### config.mk
export PLATFORM = ihp-sg13g2
export DESIGN_NAME = dram_port_arbiter_flat
export DESIGN_NICKNAME = d
export VERILOG_FILES = /design/src/rtl/dram_port_arbiter_pkg.sv /design/src/rtl/dram_port_arbiter_if.sv /design/src/rtl/dpa_starve_cnt.sv /design/src/rtl/dram_port_arbiter.sv /design/src/flat_wrapper.sv
export SDC_FILE = /design/constraint.sdc
export NUM_CORES = 1
export LEC_CHECK = 0
export ABC_AREA = 1
export BUFFER_PORTS_ARGS = -buffer_cell sg13g2_buf_2
export CORE_AREA = 24 24 179 182
export CTS_BUF_LIST = sg13g2_buf_16
export DETAILED_ROUTE_END_ITERATION = 8
export DIE_AREA = 0 0 203 206
export HOLD_SLACK_MARGIN = 0.05
export PLACE_DENSITY = 0.68
export SKIP_LAST_GASP = 1
export SLEW_MARGIN = 20
export SYNTH_ARGS = -nofsm -noshare
export SYNTH_HDL_FRONTEND = slang
export SYNTH_SLANG_ARGS = --single-unit
export TNS_END_PERCENT = 30
### constraint.sdc
create_clock -name clk1 -period 1.2 [get_ports clk1]
set_input_delay 0.24 -clock clk1 [delete_from_list [all_inputs] [get_ports clk1]]
set_output_delay 0.24 -clock clk1 [all_outputs]
set_load 0.02 [all_outputs]
### src/rtl/dram_port_arbiter_pkg.sv
// Shared types for the data-RAM port arbiter: FSM state encoding, requester IDs
// and the priority pick used at arbitration time.
package dram_port_arbiter_pkg;

  typedef enum logic [1:0] {
    IDLE  = 2'd0,
    ISSUE = 2'd1,
    WAIT  = 2'd2,
    RESP  = 2'd3
  } arb_state_t;

  typedef enum logic {
    REQ_CPU  = 1'b0,
    REQ_HOST = 1'b1
  } req_id_t;

  // Host wins only when it is alone or when it has been given priority for this round.
  function automatic req_id_t arb_pick(input logic cpu_req, input logic host_req,
                                       input logic host_pri);
    req_id_t w_id;
    if (host_req && (!cpu_req || host_pri)) begin
      w_id = REQ_HOST;
    end else begin
      w_id = REQ_CPU;
    end
    return w_id;
  endfunction

endpackage

### src/rtl/dram_port_arbiter_if.sv
// Requester and RAM-side signal bundle of dram_port_arbiter; the arbiter uses the
// slave modport, the requesters and RAM use the master modport.
interface dram_port_arbiter_if #(
  parameter int ADDR_W = 8,
  parameter int DATA_W = 32
);
  logic              cpu_req;
  logic              cpu_we;
  logic [ADDR_W-1:0] cpu_addr;
  logic [DATA_W-1:0] cpu_wdata;
  logic              cpu_gnt;
  logic              cpu_rvalid;
  logic [DATA_W-1:0] cpu_rdata;

  logic              host_req;
  logic              host_we;
  logic [ADDR_W-1:0] host_addr;
  logic [DATA_W-1:0] host_wdata;
  logic              host_gnt;
  logic              host_rvalid;
  logic [DATA_W-1:0] host_rdata;

  logic              ram_en;
  logic              ram_we;
  logic [ADDR_W-1:0] ram_addr;
  logic [DATA_W-1:0] ram_wdata;
  logic [DATA_W-1:0] ram_rdata;
  logic              busy;

  modport slave (
    input  cpu_req, cpu_we, cpu_addr, cpu_wdata,
    output cpu_gnt, cpu_rvalid, cpu_rdata,
    input  host_req, host_we, host_addr, host_wdata,
    output host_gnt, host_rvalid, host_rdata,
    output ram_en, ram_we, ram_addr, ram_wdata,
    input  ram_rdata,
    output busy
  );

  modport master (
    output cpu_req, cpu_we, cpu_addr, cpu_wdata,
    input  cpu_gnt, cpu_rvalid, cpu_rdata,
    output host_req, host_we, host_addr, host_wdata,
    input  host_gnt, host_rvalid, host_rdata,
    input  ram_en, ram_we, ram_addr, ram_wdata,
    output ram_rdata,
    input  busy
  );

endinterface

### src/rtl/dpa_starve_cnt.sv
// Saturating count of arbitrations the host has lost in a row; o_hit tells the
// arbiter the host must win the next contested round.
module dpa_starve_cnt #(
  parameter int MAX = 4
) (
  input  logic clk1,
  input  logic rst_n,
  input  logic i_inc,
  input  logic i_clr,
  output logic o_hit
);
  localparam int CW = $clog2(MAX + 1);
  localparam logic [CW-1:0] MAX_V = CW'(MAX);

  logic [CW-1:0] r_cnt;

  always_ff @(posedge clk1 or negedge rst_n) begin
    if (!rst_n) begin
      r_cnt <= CW'(0);
    end else if (i_clr) begin
      r_cnt <= CW'(0);
    end else if (i_inc && (r_cnt != MAX_V)) begin
      r_cnt <= r_cnt + CW'(1);
    end else begin
      r_cnt <= r_cnt;
    end
  end

  assign o_hit = (r_cnt == MAX_V);

endmodule

### src/rtl/dram_port_arbiter.sv
// Arbitrates the single-ported data RAM between the CPU load/store path and the host
// loader port. Define DPA_ROUND_ROBIN_EN for alternating tie-break instead of CPU priority.
module dram_port_arbiter
  import dram_port_arbiter_pkg::*;
#(
  parameter int ADDR_W     = 8,
  parameter int DATA_W     = 32,
  parameter int RAM_LAT    = 1,
  parameter int STARVE_MAX = 4
) (
  input  logic                clk1,
  input  logic                rst_n,
  dram_port_arbiter_if.slave  bus
);
  localparam logic [1:0] LAT_M1 = 2'(RAM_LAT - 1);

  arb_state_t        r_state, w_nxt_state;
  req_id_t           r_owner, w_win;
  logic              r_we;
  logic [1:0]        r_wait_cnt;
  logic              w_arb, w_host_pri, w_last_wait;

  logic              r_cpu_gnt, r_cpu_rvalid, r_host_gnt, r_host_rvalid;
  logic              r_ram_en, r_ram_we, r_busy;
  logic [ADDR_W-1:0] r_ram_addr;
  logic [DATA_W-1:0] r_ram_wdata, r_cpu_rdata, r_host_rdata;

  logic              w_nxt_cpu_gnt, w_nxt_cpu_rvalid, w_nxt_host_gnt, w_nxt_host_rvalid;
  logic              w_nxt_ram_en, w_nxt_ram_we, w_nxt_busy;
  logic [ADDR_W-1:0] w_nxt_ram_addr;
  logic [DATA_W-1:0] w_nxt_ram_wdata, w_nxt_cpu_rdata, w_nxt_host_rdata;

  assign w_arb       = (r_state == IDLE) && (bus.cpu_req || bus.host_req);
  assign w_last_wait = (r_state == WAIT) && (r_wait_cnt == 2'd0);
  assign w_win       = arb_pick(bus.cpu_req, bus.host_req, w_host_pri);

`ifdef DPA_ROUND_ROBIN_EN
  logic r_cpu_last;

  assign w_host_pri = r_cpu_last;

  always_ff @(posedge clk1 or negedge rst_n) begin
    if (!rst_n) begin
      r_cpu_last <= 1'b0;
    end else if (w_arb) begin
      r_cpu_last <= (w_win == REQ_CPU);
    end else begin
      r_cpu_last <= r_cpu_last;
    end
  end
`else
  logic w_starve_inc, w_starve_clr;

  assign w_starve_inc = w_arb && bus.host_req && (w_win == REQ_CPU);
  assign w_starve_clr = (r_state == IDLE) && (!bus.host_req || (w_win == REQ_HOST));

  dpa_starve_cnt #(.MAX(STARVE_MAX)) u_starve_cnt (
    .clk1  (clk1),
    .rst_n (rst_n),
    .i_inc (w_starve_inc),
    .i_clr (w_starve_clr),
    .o_hit (w_host_pri)
  );
`endif

  // State register plus the access context latched at arbitration.
  always_ff @(posedge clk1 or negedge rst_n) begin
    if (!rst_n) begin
      r_state    <= IDLE;
      r_owner    <= REQ_CPU;
      r_we       <= 1'b0;
      r_wait_cnt <= 2'd0;
    end else begin
      r_state <= w_nxt_state;
      if (w_arb) begin
        r_owner <= w_win;
        r_we    <= (w_win == REQ_HOST) ? bus.host_we : bus.cpu_we;
      end
      if (r_state == ISSUE) begin
        r_wait_cnt <= LAT_M1;
      end else if ((r_state == WAIT) && (r_wait_cnt != 2'd0)) begin
        r_wait_cnt <= r_wait_cnt - 2'd1;
      end
    end
  end

  always_comb begin
    w_nxt_state = IDLE;
    case (r_state)
      IDLE:    w_nxt_state = w_arb ? ISSUE : IDLE;
      ISSUE:   w_nxt_state = r_we ? IDLE : WAIT;
      WAIT:    w_nxt_state = (r_wait_cnt == 2'd0) ? RESP : WAIT;
      RESP:    w_nxt_state = IDLE;
      default: w_nxt_state = IDLE;
    endcase
  end

  // Next values of the registered outputs; only the owner's gnt/rvalid/rdata ever move.
  always_comb begin
    w_nxt_cpu_gnt     = 1'b0;
    w_nxt_host_gnt    = 1'b0;
    w_nxt_cpu_rvalid  = 1'b0;
    w_nxt_host_rvalid = 1'b0;
    w_nxt_ram_en      = 1'b0;
    w_nxt_ram_we      = 1'b0;
    w_nxt_ram_addr    = r_ram_addr;
    w_nxt_ram_wdata   = r_ram_wdata;
    w_nxt_cpu_rdata   = r_cpu_rdata;
    w_nxt_host_rdata  = r_host_rdata;
    w_nxt_busy        = (w_nxt_state != IDLE);
    if (w_arb) begin
      w_nxt_ram_en = 1'b1;
      if (w_win == REQ_HOST) begin
        w_nxt_host_gnt  = 1'b1;
        w_nxt_ram_we    = bus.host_we;
        w_nxt_ram_addr  = bus.host_addr;
        w_nxt_ram_wdata = bus.host_wdata;
      end else begin
        w_nxt_cpu_gnt   = 1'b1;
        w_nxt_ram_we    = bus.cpu_we;
        w_nxt_ram_addr  = bus.cpu_addr;
        w_nxt_ram_wdata = bus.cpu_wdata;
      end
    end else begin
      w_nxt_ram_en = 1'b0;
    end
    if (w_last_wait) begin
      if (r_owner == REQ_HOST) begin
        w_nxt_host_rvalid = 1'b1;
        w_nxt_host_rdata  = bus.ram_rdata;
      end else begin
        w_nxt_cpu_rvalid = 1'b1;
        w_nxt_cpu_rdata  = bus.ram_rdata;
      end
    end else begin
      w_nxt_cpu_rvalid = 1'b0;
    end
  end

  always_ff @(posedge clk1 or negedge rst_n) begin
    if (!rst_n) begin
      r_cpu_gnt     <= 1'b0;
      r_host_gnt    <= 1'b0;
      r_cpu_rvalid  <= 1'b0;
      r_host_rvalid <= 1'b0;
      r_ram_en      <= 1'b0;
      r_ram_we      <= 1'b0;
      r_busy        <= 1'b0;
      r_ram_addr    <= {ADDR_W{1'b0}};
      r_ram_wdata   <= {DATA_W{1'b0}};
      r_cpu_rdata   <= {DATA_W{1'b0}};
      r_host_rdata  <= {DATA_W{1'b0}};
    end else begin
      r_cpu_gnt     <= w_nxt_cpu_gnt;
      r_host_gnt    <= w_nxt_host_gnt;
      r_cpu_rvalid  <= w_nxt_cpu_rvalid;
      r_host_rvalid <= w_nxt_host_rvalid;
      r_ram_en      <= w_nxt_ram_en;
      r_ram_we      <= w_nxt_ram_we;
      r_busy        <= w_nxt_busy;
      r_ram_addr    <= w_nxt_ram_addr;
      r_ram_wdata   <= w_nxt_ram_wdata;
      r_cpu_rdata   <= w_nxt_cpu_rdata;
      r_host_rdata  <= w_nxt_host_rdata;
    end
  end

  assign bus.cpu_gnt     = r_cpu_gnt;
  assign bus.cpu_rvalid  = r_cpu_rvalid;
  assign bus.cpu_rdata   = r_cpu_rdata;
  assign bus.host_gnt    = r_host_gnt;
  assign bus.host_rvalid = r_host_rvalid;
  assign bus.host_rdata  = r_host_rdata;
  assign bus.ram_en      = r_ram_en;
  assign bus.ram_we      = r_ram_we;
  assign bus.ram_addr    = r_ram_addr;
  assign bus.ram_wdata   = r_ram_wdata;
  assign bus.busy        = r_busy;

endmodule
### src/flat_wrapper.sv
// flat-port wrapper written by rule: the top's interface ports become plain ports
module dram_port_arbiter_flat import dram_port_arbiter_pkg::*;
#(
  parameter int ADDR_W     = 8,
  parameter int DATA_W     = 32,
  parameter int RAM_LAT    = 1,
  parameter int STARVE_MAX = 4
)
  (clk1, rst_n, bus_cpu_req, bus_cpu_we, bus_cpu_addr, bus_cpu_wdata, bus_cpu_gnt, bus_cpu_rvalid, bus_cpu_rdata, bus_host_req, bus_host_we, bus_host_addr, bus_host_wdata, bus_host_gnt, bus_host_rvalid, bus_host_rdata, bus_ram_en, bus_ram_we, bus_ram_addr, bus_ram_wdata, bus_ram_rdata, bus_busy);
  dram_port_arbiter_if #(.ADDR_W(ADDR_W), .DATA_W(DATA_W)) bus_i ();
  input  logic clk1;
  input  logic rst_n;
  input wire logic [$bits(bus_i.cpu_req)-1:0] bus_cpu_req;
  input wire logic [$bits(bus_i.cpu_we)-1:0] bus_cpu_we;
  input wire logic [$bits(bus_i.cpu_addr)-1:0] bus_cpu_addr;
  input wire logic [$bits(bus_i.cpu_wdata)-1:0] bus_cpu_wdata;
  output wire logic [$bits(bus_i.cpu_gnt)-1:0] bus_cpu_gnt;
  output wire logic [$bits(bus_i.cpu_rvalid)-1:0] bus_cpu_rvalid;
  output wire logic [$bits(bus_i.cpu_rdata)-1:0] bus_cpu_rdata;
  input wire logic [$bits(bus_i.host_req)-1:0] bus_host_req;
  input wire logic [$bits(bus_i.host_we)-1:0] bus_host_we;
  input wire logic [$bits(bus_i.host_addr)-1:0] bus_host_addr;
  input wire logic [$bits(bus_i.host_wdata)-1:0] bus_host_wdata;
  output wire logic [$bits(bus_i.host_gnt)-1:0] bus_host_gnt;
  output wire logic [$bits(bus_i.host_rvalid)-1:0] bus_host_rvalid;
  output wire logic [$bits(bus_i.host_rdata)-1:0] bus_host_rdata;
  output wire logic [$bits(bus_i.ram_en)-1:0] bus_ram_en;
  output wire logic [$bits(bus_i.ram_we)-1:0] bus_ram_we;
  output wire logic [$bits(bus_i.ram_addr)-1:0] bus_ram_addr;
  output wire logic [$bits(bus_i.ram_wdata)-1:0] bus_ram_wdata;
  input wire logic [$bits(bus_i.ram_rdata)-1:0] bus_ram_rdata;
  output wire logic [$bits(bus_i.busy)-1:0] bus_busy;
  assign bus_i.cpu_req = bus_cpu_req;
  assign bus_i.cpu_we = bus_cpu_we;
  assign bus_i.cpu_addr = bus_cpu_addr;
  assign bus_i.cpu_wdata = bus_cpu_wdata;
  assign bus_cpu_gnt = bus_i.cpu_gnt;
  assign bus_cpu_rvalid = bus_i.cpu_rvalid;
  assign bus_cpu_rdata = bus_i.cpu_rdata;
  assign bus_i.host_req = bus_host_req;
  assign bus_i.host_we = bus_host_we;
  assign bus_i.host_addr = bus_host_addr;
  assign bus_i.host_wdata = bus_host_wdata;
  assign bus_host_gnt = bus_i.host_gnt;
  assign bus_host_rvalid = bus_i.host_rvalid;
  assign bus_host_rdata = bus_i.host_rdata;
  assign bus_ram_en = bus_i.ram_en;
  assign bus_ram_we = bus_i.ram_we;
  assign bus_ram_addr = bus_i.ram_addr;
  assign bus_ram_wdata = bus_i.ram_wdata;
  assign bus_i.ram_rdata = bus_ram_rdata;
  assign bus_busy = bus_i.busy;
  dram_port_arbiter #(.ADDR_W(ADDR_W), .DATA_W(DATA_W), .RAM_LAT(RAM_LAT), .STARVE_MAX(STARVE_MAX)) u_core (.clk1(clk1), .rst_n(rst_n), .bus(bus_i));
endmodule
==> results of run 1 <==
[worst max-delay path, delay by kind of cell (launching register included)]
| family | cells | cell delay, ns |
|---|---|---|
| DFF | 1 | 0.18 |
| and+or+nand+nor | 5 | 0.35 |
| AOI/OAI and AO/OA | 1 | 0.06 |
| buffers and inverters | 4 | 0.41 |
[metal layers]
layer | wire length (um) | global-route usage, % | up-vias
Metal5 | 0 | 0 | -
Metal2 | 12600 | 19.0 | 2319
Metal1 | - | - | 2584
Metal4 | 550 | 0.0532 | 0
Metal3 | 12900 | 14.7 | 116
[layout by cell type (no fill, tap or decap), types with 2 or more instances in the layout]
cell,n
nand2_1,51
dfrbpq_1,120
inv_1,50
nand4_1,41
buf_8,14
buf_2,252
buf_4,7
nor2_2,4
buf_16,49
o21ai_1,2
nor2_1,72
nand3_1,84
xor2_1,2
nand2_2,2
nor3_1,2
a21oi_1,64
buf_1,60
[sequential cells by signal (all words and copies together) (netlist names)]
| name | flops |
|---|---|
| u_core.bus.cpu_rdata | 32 |
| u_core.bus.host_rdata | 32 |
| u_core.bus.ram_wdata | 32 |
| u_core.bus.ram_addr | 8 |
| u_core.u_starve_cnt.r_cnt | 3 |
| u_core.r_state | 2 |
| u_core.r_wait_cnt | 2 |
| u_core.bus.busy | 1 |
| u_core.bus.cpu_gnt | 1 |
| u_core.bus.cpu_rvalid | 1 |
| u_core.bus.host_gnt | 1 |
| u_core.bus.host_rvalid | 1 |
| u_core.bus.ram_en | 1 |
| u_core.bus.ram_we | 1 |
| u_core.r_owner | 1 |
| u_core.r_we | 1 |
[cells by family after synthesis]
logic type                Yosys count  synth area share, %
xor gates and xnor gates            2                0.306
buffers and inverters              84                 8.10
and+or+nand+nor                   258                 23.2
DFF                               120                 62.0
AOI/OAI and AO/OA                  66                 6.32
[path summary, 6_finish.rpt]
check / end / slack (ns)
max in group asynchronous: u_core.bus.cpu_rdata[14] / 0.49
worst max register to register: u_core.bus.cpu_rdata[29] / 0.07
worst min-delay path: u_core.bus.host_rdata[26] / 0.15
worst max-delay path: u_core.bus.cpu_rdata[29] / 0.07
min in group asynchronous: u_core.bus.cpu_rdata[10] / 0.23
worst min register to register: u_core.bus.cpu_rdata[13] / 0.30
[area by class of cell]
cell class / count / area share (%)
clock inverters: 8 / 0.303
repair buffers: 333 / 22.0
inverters: 43 / 1.64
flip-flops and latches: 120 / 40.9
multi-input cells: 326 / 19.7
clock buffers: 49 / 15.5
[stage by stage]
stage | hold slack, ns | instance area, um^2
after floorplan | 0.265 | 9480
after global placement | 0.290 | 12100
after detailed placement | 0.293 | 12100
after CTS | 0.118 | 14400
after global routing | 0.118 | 14400
final | 0.146 | 14400
[power groups by stage]
stage	combinational, uW	clock [uW]	sequential, uW
final	5150	7770	8420
after global routing	5670	8040	8550
after CTS	5210	7830	8430
after detailed placement	5160	0	8420
after global placement	5000	0	8420
after floorplan	1960	0	9210
[what timing repair did]
action                     4_1_cts  5_1_grt
resized for setup                0        8
setup endpoints to repair        4       63
setup buffers                    1        0
pin swaps                        1        0
==> results.json, run 1 <==
{
  "clkSinkCount": 120,
  "ys_ff_latch": 120,
  "grt_pass1_vias": 5443,
  "cp.required_ns": 1.36,
  "worst_r2r_path_depth": 10,
  "syn_inst": 530,
  "critPathLaunchType": "flop",
  "regToRegStartpoint": "u_core.r_state[1]",
  "dpl.cell_count": 821,
  "first_iter_violations": 288,
  "setup_slack_ns": 0.0721,
  "antenna_found_initial": 0,
  "cts_tree": "built",
  "htree_levels": 5,
  "cp_max_fo": 8,
  "gp_congestion": 0.619,
  "num-nets-final": 991,
  "finalCriticalPeriod_ns": 1.13,
  "yosys-top-cells-count": "dfrbpq_1, nand3_1, nor2_1, a21oi_1, nand2_1",
  "yosysSeqAreaShare_pct": 62.0,
  "drt-total-wl_um": 26000,
  "yosysWarnings": 1,
  "die_w_um": 203,
  "swShare_pct": 25.7,
  "root_buffer": "buf_16",
  "grtUsageTotal_pct": 8.31,
  "cts_buffers": 49,
  "post-place-ws_ns": -0.0559,
  "start_util_pct": 39.6,
  "wl_per_cell_um": 29.5,
  "violations": "max-fanout violations",
  "rsz0062_at_grt": "true",
  "drtAntennaViolNets": 0,
  "synth_most_common_cell": "dfrbpq_1",
  "finClkSkew_ns": 0.00599,
  "synth_area_um2": 9480,
  "seqPwrFrac_pct": 39.4,
  "synth.avg_cell_area_um2": 17.9,
  "clk_path_buf_depth": 3,
  "synth_nets": 648,
  "drc": 0,
  "first_pass_iters": 5,
  "slew_violations": 0,
  "area_growth_pct": 51.6,
  "fillerInstances": 1219,
  "clk_pin_slew_ns": 0.02,
  "drive_above_1_share_pct": 37.4,
  "chipHeight_um": 206,
  "crit_chain": "inv_1 > nor2_1 > inv_1 > nor2_2 > nand2_2 > nor2_2 > buf_2 > buf_4 > nor2_1 > a21oi_1",
  "grt_max_degree": 17,
  "drv_fanout": 1,
  "clkPwrFrac_pct": 36.4,
  "max_stage_delay_ns": 0.18,
  "layout.cells.non_filler": 879,
  "critPathSlowestCell": "dfrbpq_1",
  "tns_ns": 0,
  "hp-start": "bus_ram_rdata[26]",
  "finish.utilization_pct": 60.0,
  "yosys.area.top_type": "dfrbpq_1",
  "final_hold_viol_count": 0,
  "synth_top_area_share_pct": 62.0,
  "min_path_cells": 3,
  "io_buffers": 228,
  "worstSetupPathType": "flop to flop",
  "clk_latency_ns": 0.28,
  "cap_violations": 0,
  "grt_pass1_wl_um": 39500,
  "synth_area_leaders": "dfrbpq_1, nand3_1, a21oi_1",
  "power_uw": 21300,
  "p_per_area_nw_per_um2": 1490,
  "dp_hpwl_um": 20800,
  "dieArea_um2": 41800,
  "seqCellArea_um2": 5880,
  "num_antenna_cells": 0,
  "power.leakage_uw": 0.736,
  "rows": 41,
  "synthDistinctLibCells": 19,
  "cts_hold_buf": 0,
  "critPathArrivalTime_ns": 1.28,
  "pwr-share-comb_pct": 24.1,
  "multi_input_area_um2": 2830,
  "setup_viol": 0,
  "internal_power_uw": 15900,
  "fmax_ghz": 0.887,
  "status": "complete, but fails checks",
  "cp-end-kind": "flop",
  "timing.final.crit_share_pct": 94.0,
  "core_um2": 24000,
  "via_count": 5019,
  "ys.flop_type": "dfrbpq_1",
  "ir_drop_v": 0.0202,
  "startpoint": "u_core.r_state[1]",
  "tightest_slew_ns": 0.224,
  "vias_per_cell": 5.71,
  "grt-ovfl-total": 0,
  "hold_class": "input port to flop",
  "relSlewSlack_pct": 91.1,
  "p_sw_uw": 5490,
  "taps": 0,
  "ios": 229
}
Power figures use the tool's default switching activity.
==> run 2, diff against run 1 <==
--- a/config.mk
+++ b/config.mk
@@ -12,7 +12,7 @@
 export DETAILED_ROUTE_END_ITERATION = 8
 export DIE_AREA = 0 0 203 206
 export HOLD_SLACK_MARGIN = 0.05
-export PLACE_DENSITY = 0.68
+export PLACE_DENSITY = 0.66
 export SKIP_LAST_GASP = 1
 export SLEW_MARGIN = 20
 export SYNTH_ARGS = -nofsm -noshare
==> constraint.sdc (replaced) <==
create_clock -name clk1 -period 1.4 [get_ports clk1]
set_input_delay 0.28 -clock clk1 [delete_from_list [all_inputs] [get_ports clk1]]
set_output_delay 0.28 -clock clk1 [all_outputs]
set_load 0.02 [all_outputs]
==> run 2 against run 1 <==
The flow still finishes with violations (max-fanout violations). First-iteration DRC count is 24% lower. Sequential power shrank 14%. Critical path depth unchanged. Sequential cell count is the same. Combinational power down 18%. Critical path type unchanged. Critical endpoint is now u_core.bus.cpu_rdata[25].
==> results.json, run 2 (same netlist as run 1, synthesis figures left out) <==
{
  "worst_r2r_path_depth": 10,
  "drv_fanout": 1,
  "grtUsageTotal_pct": 8.20,
  "status": "complete, but fails checks",
  "num_antenna_cells": 0,
  "metal3_length_um": 12900,
  "first_pass_iters": 4,
  "taps": 0,
  "area_growth_pct": 49.9,
  "rsz0062_at_grt": "false",
  "drive_above_1_share_pct": 35.8,
  "tightest_slew_ns": 0.252,
  "mostFrequentLayoutCells": "buf_2, dfrbpq_1, nand3_1",
  "route.layer.metal2.wl_um": 12800,
  "clkSinkCount": 120,
  "drt-total-wl_um": 25900,
  "grt_pass1_vias": 5399,
  "first_iter_violations": 218,
  "dieArea_um2": 41800,
  "htree_levels": 5,
  "clk_path_buf_depth": 3,
  "final_common_cell": "buf_2",
  "ios": 229,
  "power.leakage_uw": 0.751,
  "slew_violations": 0,
  "post-cts-setup-buffers": 0,
  "die_w_um": 203,
  "critPathLaunchType": "flop",
  "start_util_pct": 39.6,
  "rrSetupSlack_ns": 0.15,
  "finClkSkew_ns": 0.00818,
  "chipHeight_um": 206,
  "ir_drop_v": 0.0148,
  "num-nets-final": 983,
  "timing.final.crit_share_pct": 89.5,
  "rows": 41,
  "p_per_area_nw_per_um2": 1280,
  "max_stage_delay_ns": 0.21,
  "drc": 0,
  "worstSetupPathType": "flop to flop",
  "clk_latency_ns": 0.28,
  "cp.required_ns": 1.55,
  "hold_class": "input port to flop",
  "gp_congestion": 0.601,
  "via_count": 4990,
  "vias_per_cell": 5.73,
  "cp_max_fo": 8,
  "core_um2": 24000,
  "grt_max_degree": 17,
  "grt-ovfl-total": 0,
  "fmax_ghz": 0.798,
  "cts_buffers": 49,
  "drtAntennaViolNets": 0,
  "whs_endpoint": "u_core.bus.host_rdata[19]",
  "setup_viol": 0,
  "final_cell_area_um2": 14200,
  "root_buffer": "buf_16",
  "critPathSlowestCell": "buf_1",
  "wl_metal4_um": 241,
  "violations": "max-fanout violations",
  "io_buffers": 228,
  "antenna_found_initial": 0,
  "min_path_cells": 3,
  "hp-start": "bus_ram_rdata[19]",
  "grt_pass1_wl_um": 38900,
  "finish.utilization_pct": 59.3,
  "final_hold_viol_count": 0,
  "regToRegStartpoint": "u_core.r_state[1]",
  "tns_ns": 0,
  "cap_violations": 0,
  "clk_pin_slew_ns": 0.02,
  "dp_hpwl_um": 20200,
  "crit_chain": "inv_1 > nor2_1 > inv_1 > nor2_2 > nand2_2 > nor2_2 > buf_1 > buf_1 > nor2_1 > a21oi_1",
  "relSlewSlack_pct": 90.0,
  "cp-end-kind": "flop",
  "r2r-end": "u_core.bus.cpu_rdata[25]",
  "cts_tree": "built",
  "finalCriticalPeriod_ns": 1.25,
  "critPathArrivalTime_ns": 1.40,
  "wl_per_cell_um": 29.8,
  "place_area_um2": 11900
}
## run 2: changes by cell type in the layout (fill, tap and decap cells not counted)
cell / before / now
buf_8: 14 / 11
buf_2: 252 / 243
buf_4: 7 / 2
buf_1: 60 / 69
## run 2: final cells by class
class / count / area (um^2)
inverter: 43 / 236
multi-input combinational: 326 / 2830
fill: 1189 / 9750
clock inverter: 8 / 43.5
clock buffer: 49 / 2220
sequential: 120 / 5880
timing repair buffer: 325 / 2990
## run 2: layer usage
layer   vias to the layer above  global-route usage [%]  share of wire [%]
Metal5                        -                       0                  0
Metal4                        0                       0               0.93
Metal3                       68                    14.4                 50
Metal2                     2348                    18.9                 49
Metal1                     2574                       -                  -
## run 2: timing repair
item,4_1_cts,5_1_grt
hold buffers,0,0
endpoints found under the setup margin,0,1
gates resized for setup,0,1
## run 2: worst max path at each step
| stage | cells after the start | start | to | slack, ns |
|---|---|---|---|---|
| finish | 10 | u_core.r_state[1] | u_core.bus.cpu_rdata[25] | 0.15 |
| CTS | 10 | u_core.r_state[1] | u_core.bus.cpu_rdata[25] | 0.14 |
| global placement | 6 | bus_host_req | u_core.bus.ram_wdata[0] | 0.19 |
| floorplan | 7 | bus_host_req | u_core.bus.ram_wdata[25] | 0.38 |
| global route | 10 | u_core.r_state[1] | u_core.bus.cpu_rdata[25] | 0.003 |
| detailed placement | 10 | u_core.r_state[1] | u_core.bus.cpu_rdata[12] | 0.16 |
## run 2: worst max-delay path, delay by kind of cell (launching register included)
kind	cells	cell delay [ns]
DFF	1	0.18
and+or+nand+nor	5	0.37
AOI/OAI and AO/OA	1	0.08
buffers and inverters	4	0.51
## run 2: where the power goes
| group | total (uW) | internal [uW] | switching [uW] |
|---|---|---|---|
| clock network | 6710 | 5080 | 1640 |
| logic | 4220 | 1650 | 2570 |
| registers | 7230 | 6680 | 543 |
| total | 18200 | 13400 | 4750 |
## run 2: stage by stage
stage | power (uW) | cells | hold slack, ns | setup slack [ns]
final | 18200 | 871 | 0.182 | 0.147
after global routing | 18900 | 871 | 0.159 | 0.00326
after CTS | 18300 | 871 | 0.154 | 0.144
after detailed placement | 11500 | 814 | 0.279 | 0.155
after global placement | 11300 | 814 | 0.280 | 0.192
after floorplan | 9580 | 530 | 0.265 | 0.382
==> run 3, diff against run 2 <==
--- a/config.mk
+++ b/config.mk
@@ -7,11 +7,11 @@
 export LEC_CHECK = 0
 export ABC_AREA = 1
 export BUFFER_PORTS_ARGS = -buffer_cell sg13g2_buf_2
-export CORE_AREA = 24 24 179 182
+export CORE_AREA = 18 18 173 176
 export CTS_BUF_LIST = sg13g2_buf_16
 export DETAILED_ROUTE_END_ITERATION = 8
-export DIE_AREA = 0 0 203 206
-export HOLD_SLACK_MARGIN = 0.05
+export DIE_AREA = 0 0 191 194
+export HOLD_SLACK_MARGIN = 0.12
 export PLACE_DENSITY = 0.66
 export SKIP_LAST_GASP = 1
 export SLEW_MARGIN = 20
==> run 3 against run 2 <==
The run still ends with max-fanout violations unresolved. Count of clock-buffer cells in the layout did not move. Cell count fell by 0.23%. Worst setup slack got worse by 0.015 ns. Final area fell by 0.29%. Critical endpoint is now u_core.bus.host_rdata[20]. Largest power group unchanged. Highest routed layer unchanged.
==> results.json, run 3 (same netlist as run 1, synthesis figures left out) <==
{
  "taps": 0,
  "finalCriticalPeriod_ns": 1.27,
  "gr-max-usage-layer": "Metal2",
  "final_common_cell": "buf_2",
  "ir_drop_v": 0.0101,
  "power.leakage_uw": 0.744,
  "timing.final.crit_share_pct": 90.6,
  "grtUsageTotal_pct": 8.61,
  "core_um2": 24000,
  "chipHeight_um": 194,
  "p_per_area_nw_per_um2": 1280,
  "worstSetupPathType": "flop to flop",
  "hold_slack_ns": 0.183,
  "drv_fanout": 1,
  "drc": 0,
  "dieArea_um2": 37100,
  "cts_buffers": 49,
  "setup_viol": 0,
  "final_hold_viol_count": 0,
  "tns_ns": 0,
  "first_iter_violations": 204,
  "area_growth_pct": 49.5,
  "clk_path_buf_depth": 3,
  "cts_tree": "built",
  "grt-ovfl-total": 0,
  "slew_violations": 0,
  "cp_max_fo": 8,
  "root_buffer": "buf_16",
  "drt-total-wl_um": 24100,
  "hold_class": "input port to flop",
  "via_count": 4924,
  "drtAntennaViolNets": 0,
  "rows": 41,
  "fillerInstances": 1237,
  "rsz0062_at_grt": "false",
  "cp.required_ns": 1.54,
  "cap_violations": 0,
  "mostFrequentLayoutCells": "buf_2, dfrbpq_1, nand3_1",
  "setup_slack_ns": 0.131,
  "multi_input_area_um2": 2830,
  "vias_per_cell": 5.67,
  "num_antenna_cells": 0,
  "first_pass_iters": 5,
  "io_buffers": 228,
  "ios": 229,
  "start_util_pct": 39.6,
  "clk_pin_slew_ns": 0.02,
  "grt_pass1_wl_um": 36200,
  "tightest_slew_ns": 0.218,
  "clk_latency_ns": 0.28,
  "dp_hpwl_um": 19400,
  "seqCellArea_um2": 5880,
  "htree_levels": 5,
  "critPathLaunchType": "flop",
  "wl_per_cell_um": 27.8,
  "antenna_found_initial": 0,
  "post-place-ws_ns": 0.103,
  "num-nets-final": 981,
  "grt.metal2_usage_pct": 20.0,
  "status": "complete, but fails checks",
  "die_w_um": 191,
  "place_area_um2": 11900,
  "grtUsagemetal4_pct": 0.0369,
  "violations": "max-fanout violations",
  "finClkSkew_ns": 0.00904,
  "fmax_ghz": 0.788,
  "grt_max_degree": 17,
  "cp-end-kind": "flop",
  "gp_congestion": 0.604,
  "relSlewSlack_pct": 91.3,
  "finish.utilization_pct": 59.1,
  "rrSetupSlack_ns": 0.13,
  "clkSinkCount": 120,
  "drive_above_1_share_pct": 35.8,
  "final_cell_area_um2": 14200,
  "critPathArrivalTime_ns": 1.40,
  "grt_use_metal3_pct": 15.0,
  "grt_pass1_vias": 5239
}
-- run 3: cell count changes in the layout (fill, tap and decap cells not counted) --
cell / before / now
buf_2: 243 / 245
buf_4: 2 / 0
buf_1: 69 / 68
buf_8: 11 / 10
-- run 3: worst paths after layout --
check                      cells past startpoint                   endpoint                      from
setup / recovery                              10  u_core.bus.host_rdata[20]         u_core.r_state[1]
hold / removal                                 3   u_core.bus.cpu_rdata[31]         bus_ram_rdata[31]
setup reg to reg                              10  u_core.bus.host_rdata[20]         u_core.r_state[1]
hold reg to reg                                2   u_core.bus.cpu_rdata[15]  u_core.bus.cpu_rdata[15]
max in group asynchronous                      3   u_core.bus.ram_wdata[25]                     rst_n
min in group asynchronous                      1    u_core.bus.ram_wdata[4]                     rst_n
-- run 3: per-stage QoR --
step | power (uW) | instances
4_1_cts | 18200 | 867
3_3_place_gp | 11300 | 810
5_1_grt | 18900 | 869
3_5_place_dp | 11500 | 810
2_1_floorplan | 9580 | 530
6_report | 18100 | 869
-- run 3: metal layers --
layer   routed length [um]  vias to the layer above  share of wire, %
Metal1                   -                     2563                 -
Metal2               12000                     2266                50
Metal3               11800                       95                49
Metal4                 418                        0               1.7
Metal5                   0                        -                 0
-- run 3: critical path, cell delays in order (launching register included) --
cell and delay (ns):
dfrbpq_1 0.18, inv_1 0.04, nor2_1 0.06, inv_1 0.07, nor2_2 0.09, nand2_2 0.09, nor2_2 0.17, buf_8 0.13
buf_2 0.12, nor2_1 0.06, a21oi_1 0.11
-- run 3: cell type report --
type / instances / share of cell area [%]
flip-flops and latches: 120 / 41.5
multi-input cells: 326 / 20.0
clock inverters: 8 / 0.307
repair buffers: 323 / 20.8
clock buffers: 49 / 15.7
inverters: 43 / 1.67
-- run 3: repair_timing --
item / 4_1_cts / 5_1_grt
gates resized for setup: 0 / 0
endpoints found under the setup margin: 0 / 2
setup buffers: 0 / 2
hold buffers: 0 / 0
-- run 3: power by group --
| group | switching (uW) | internal (uW) | total (uW) |
|---|---|---|---|
| clock | 1600 | 5070 | 6670 |
| combinational | 2510 | 1710 | 4220 |
| sequential | 550 | 6680 | 7230 |
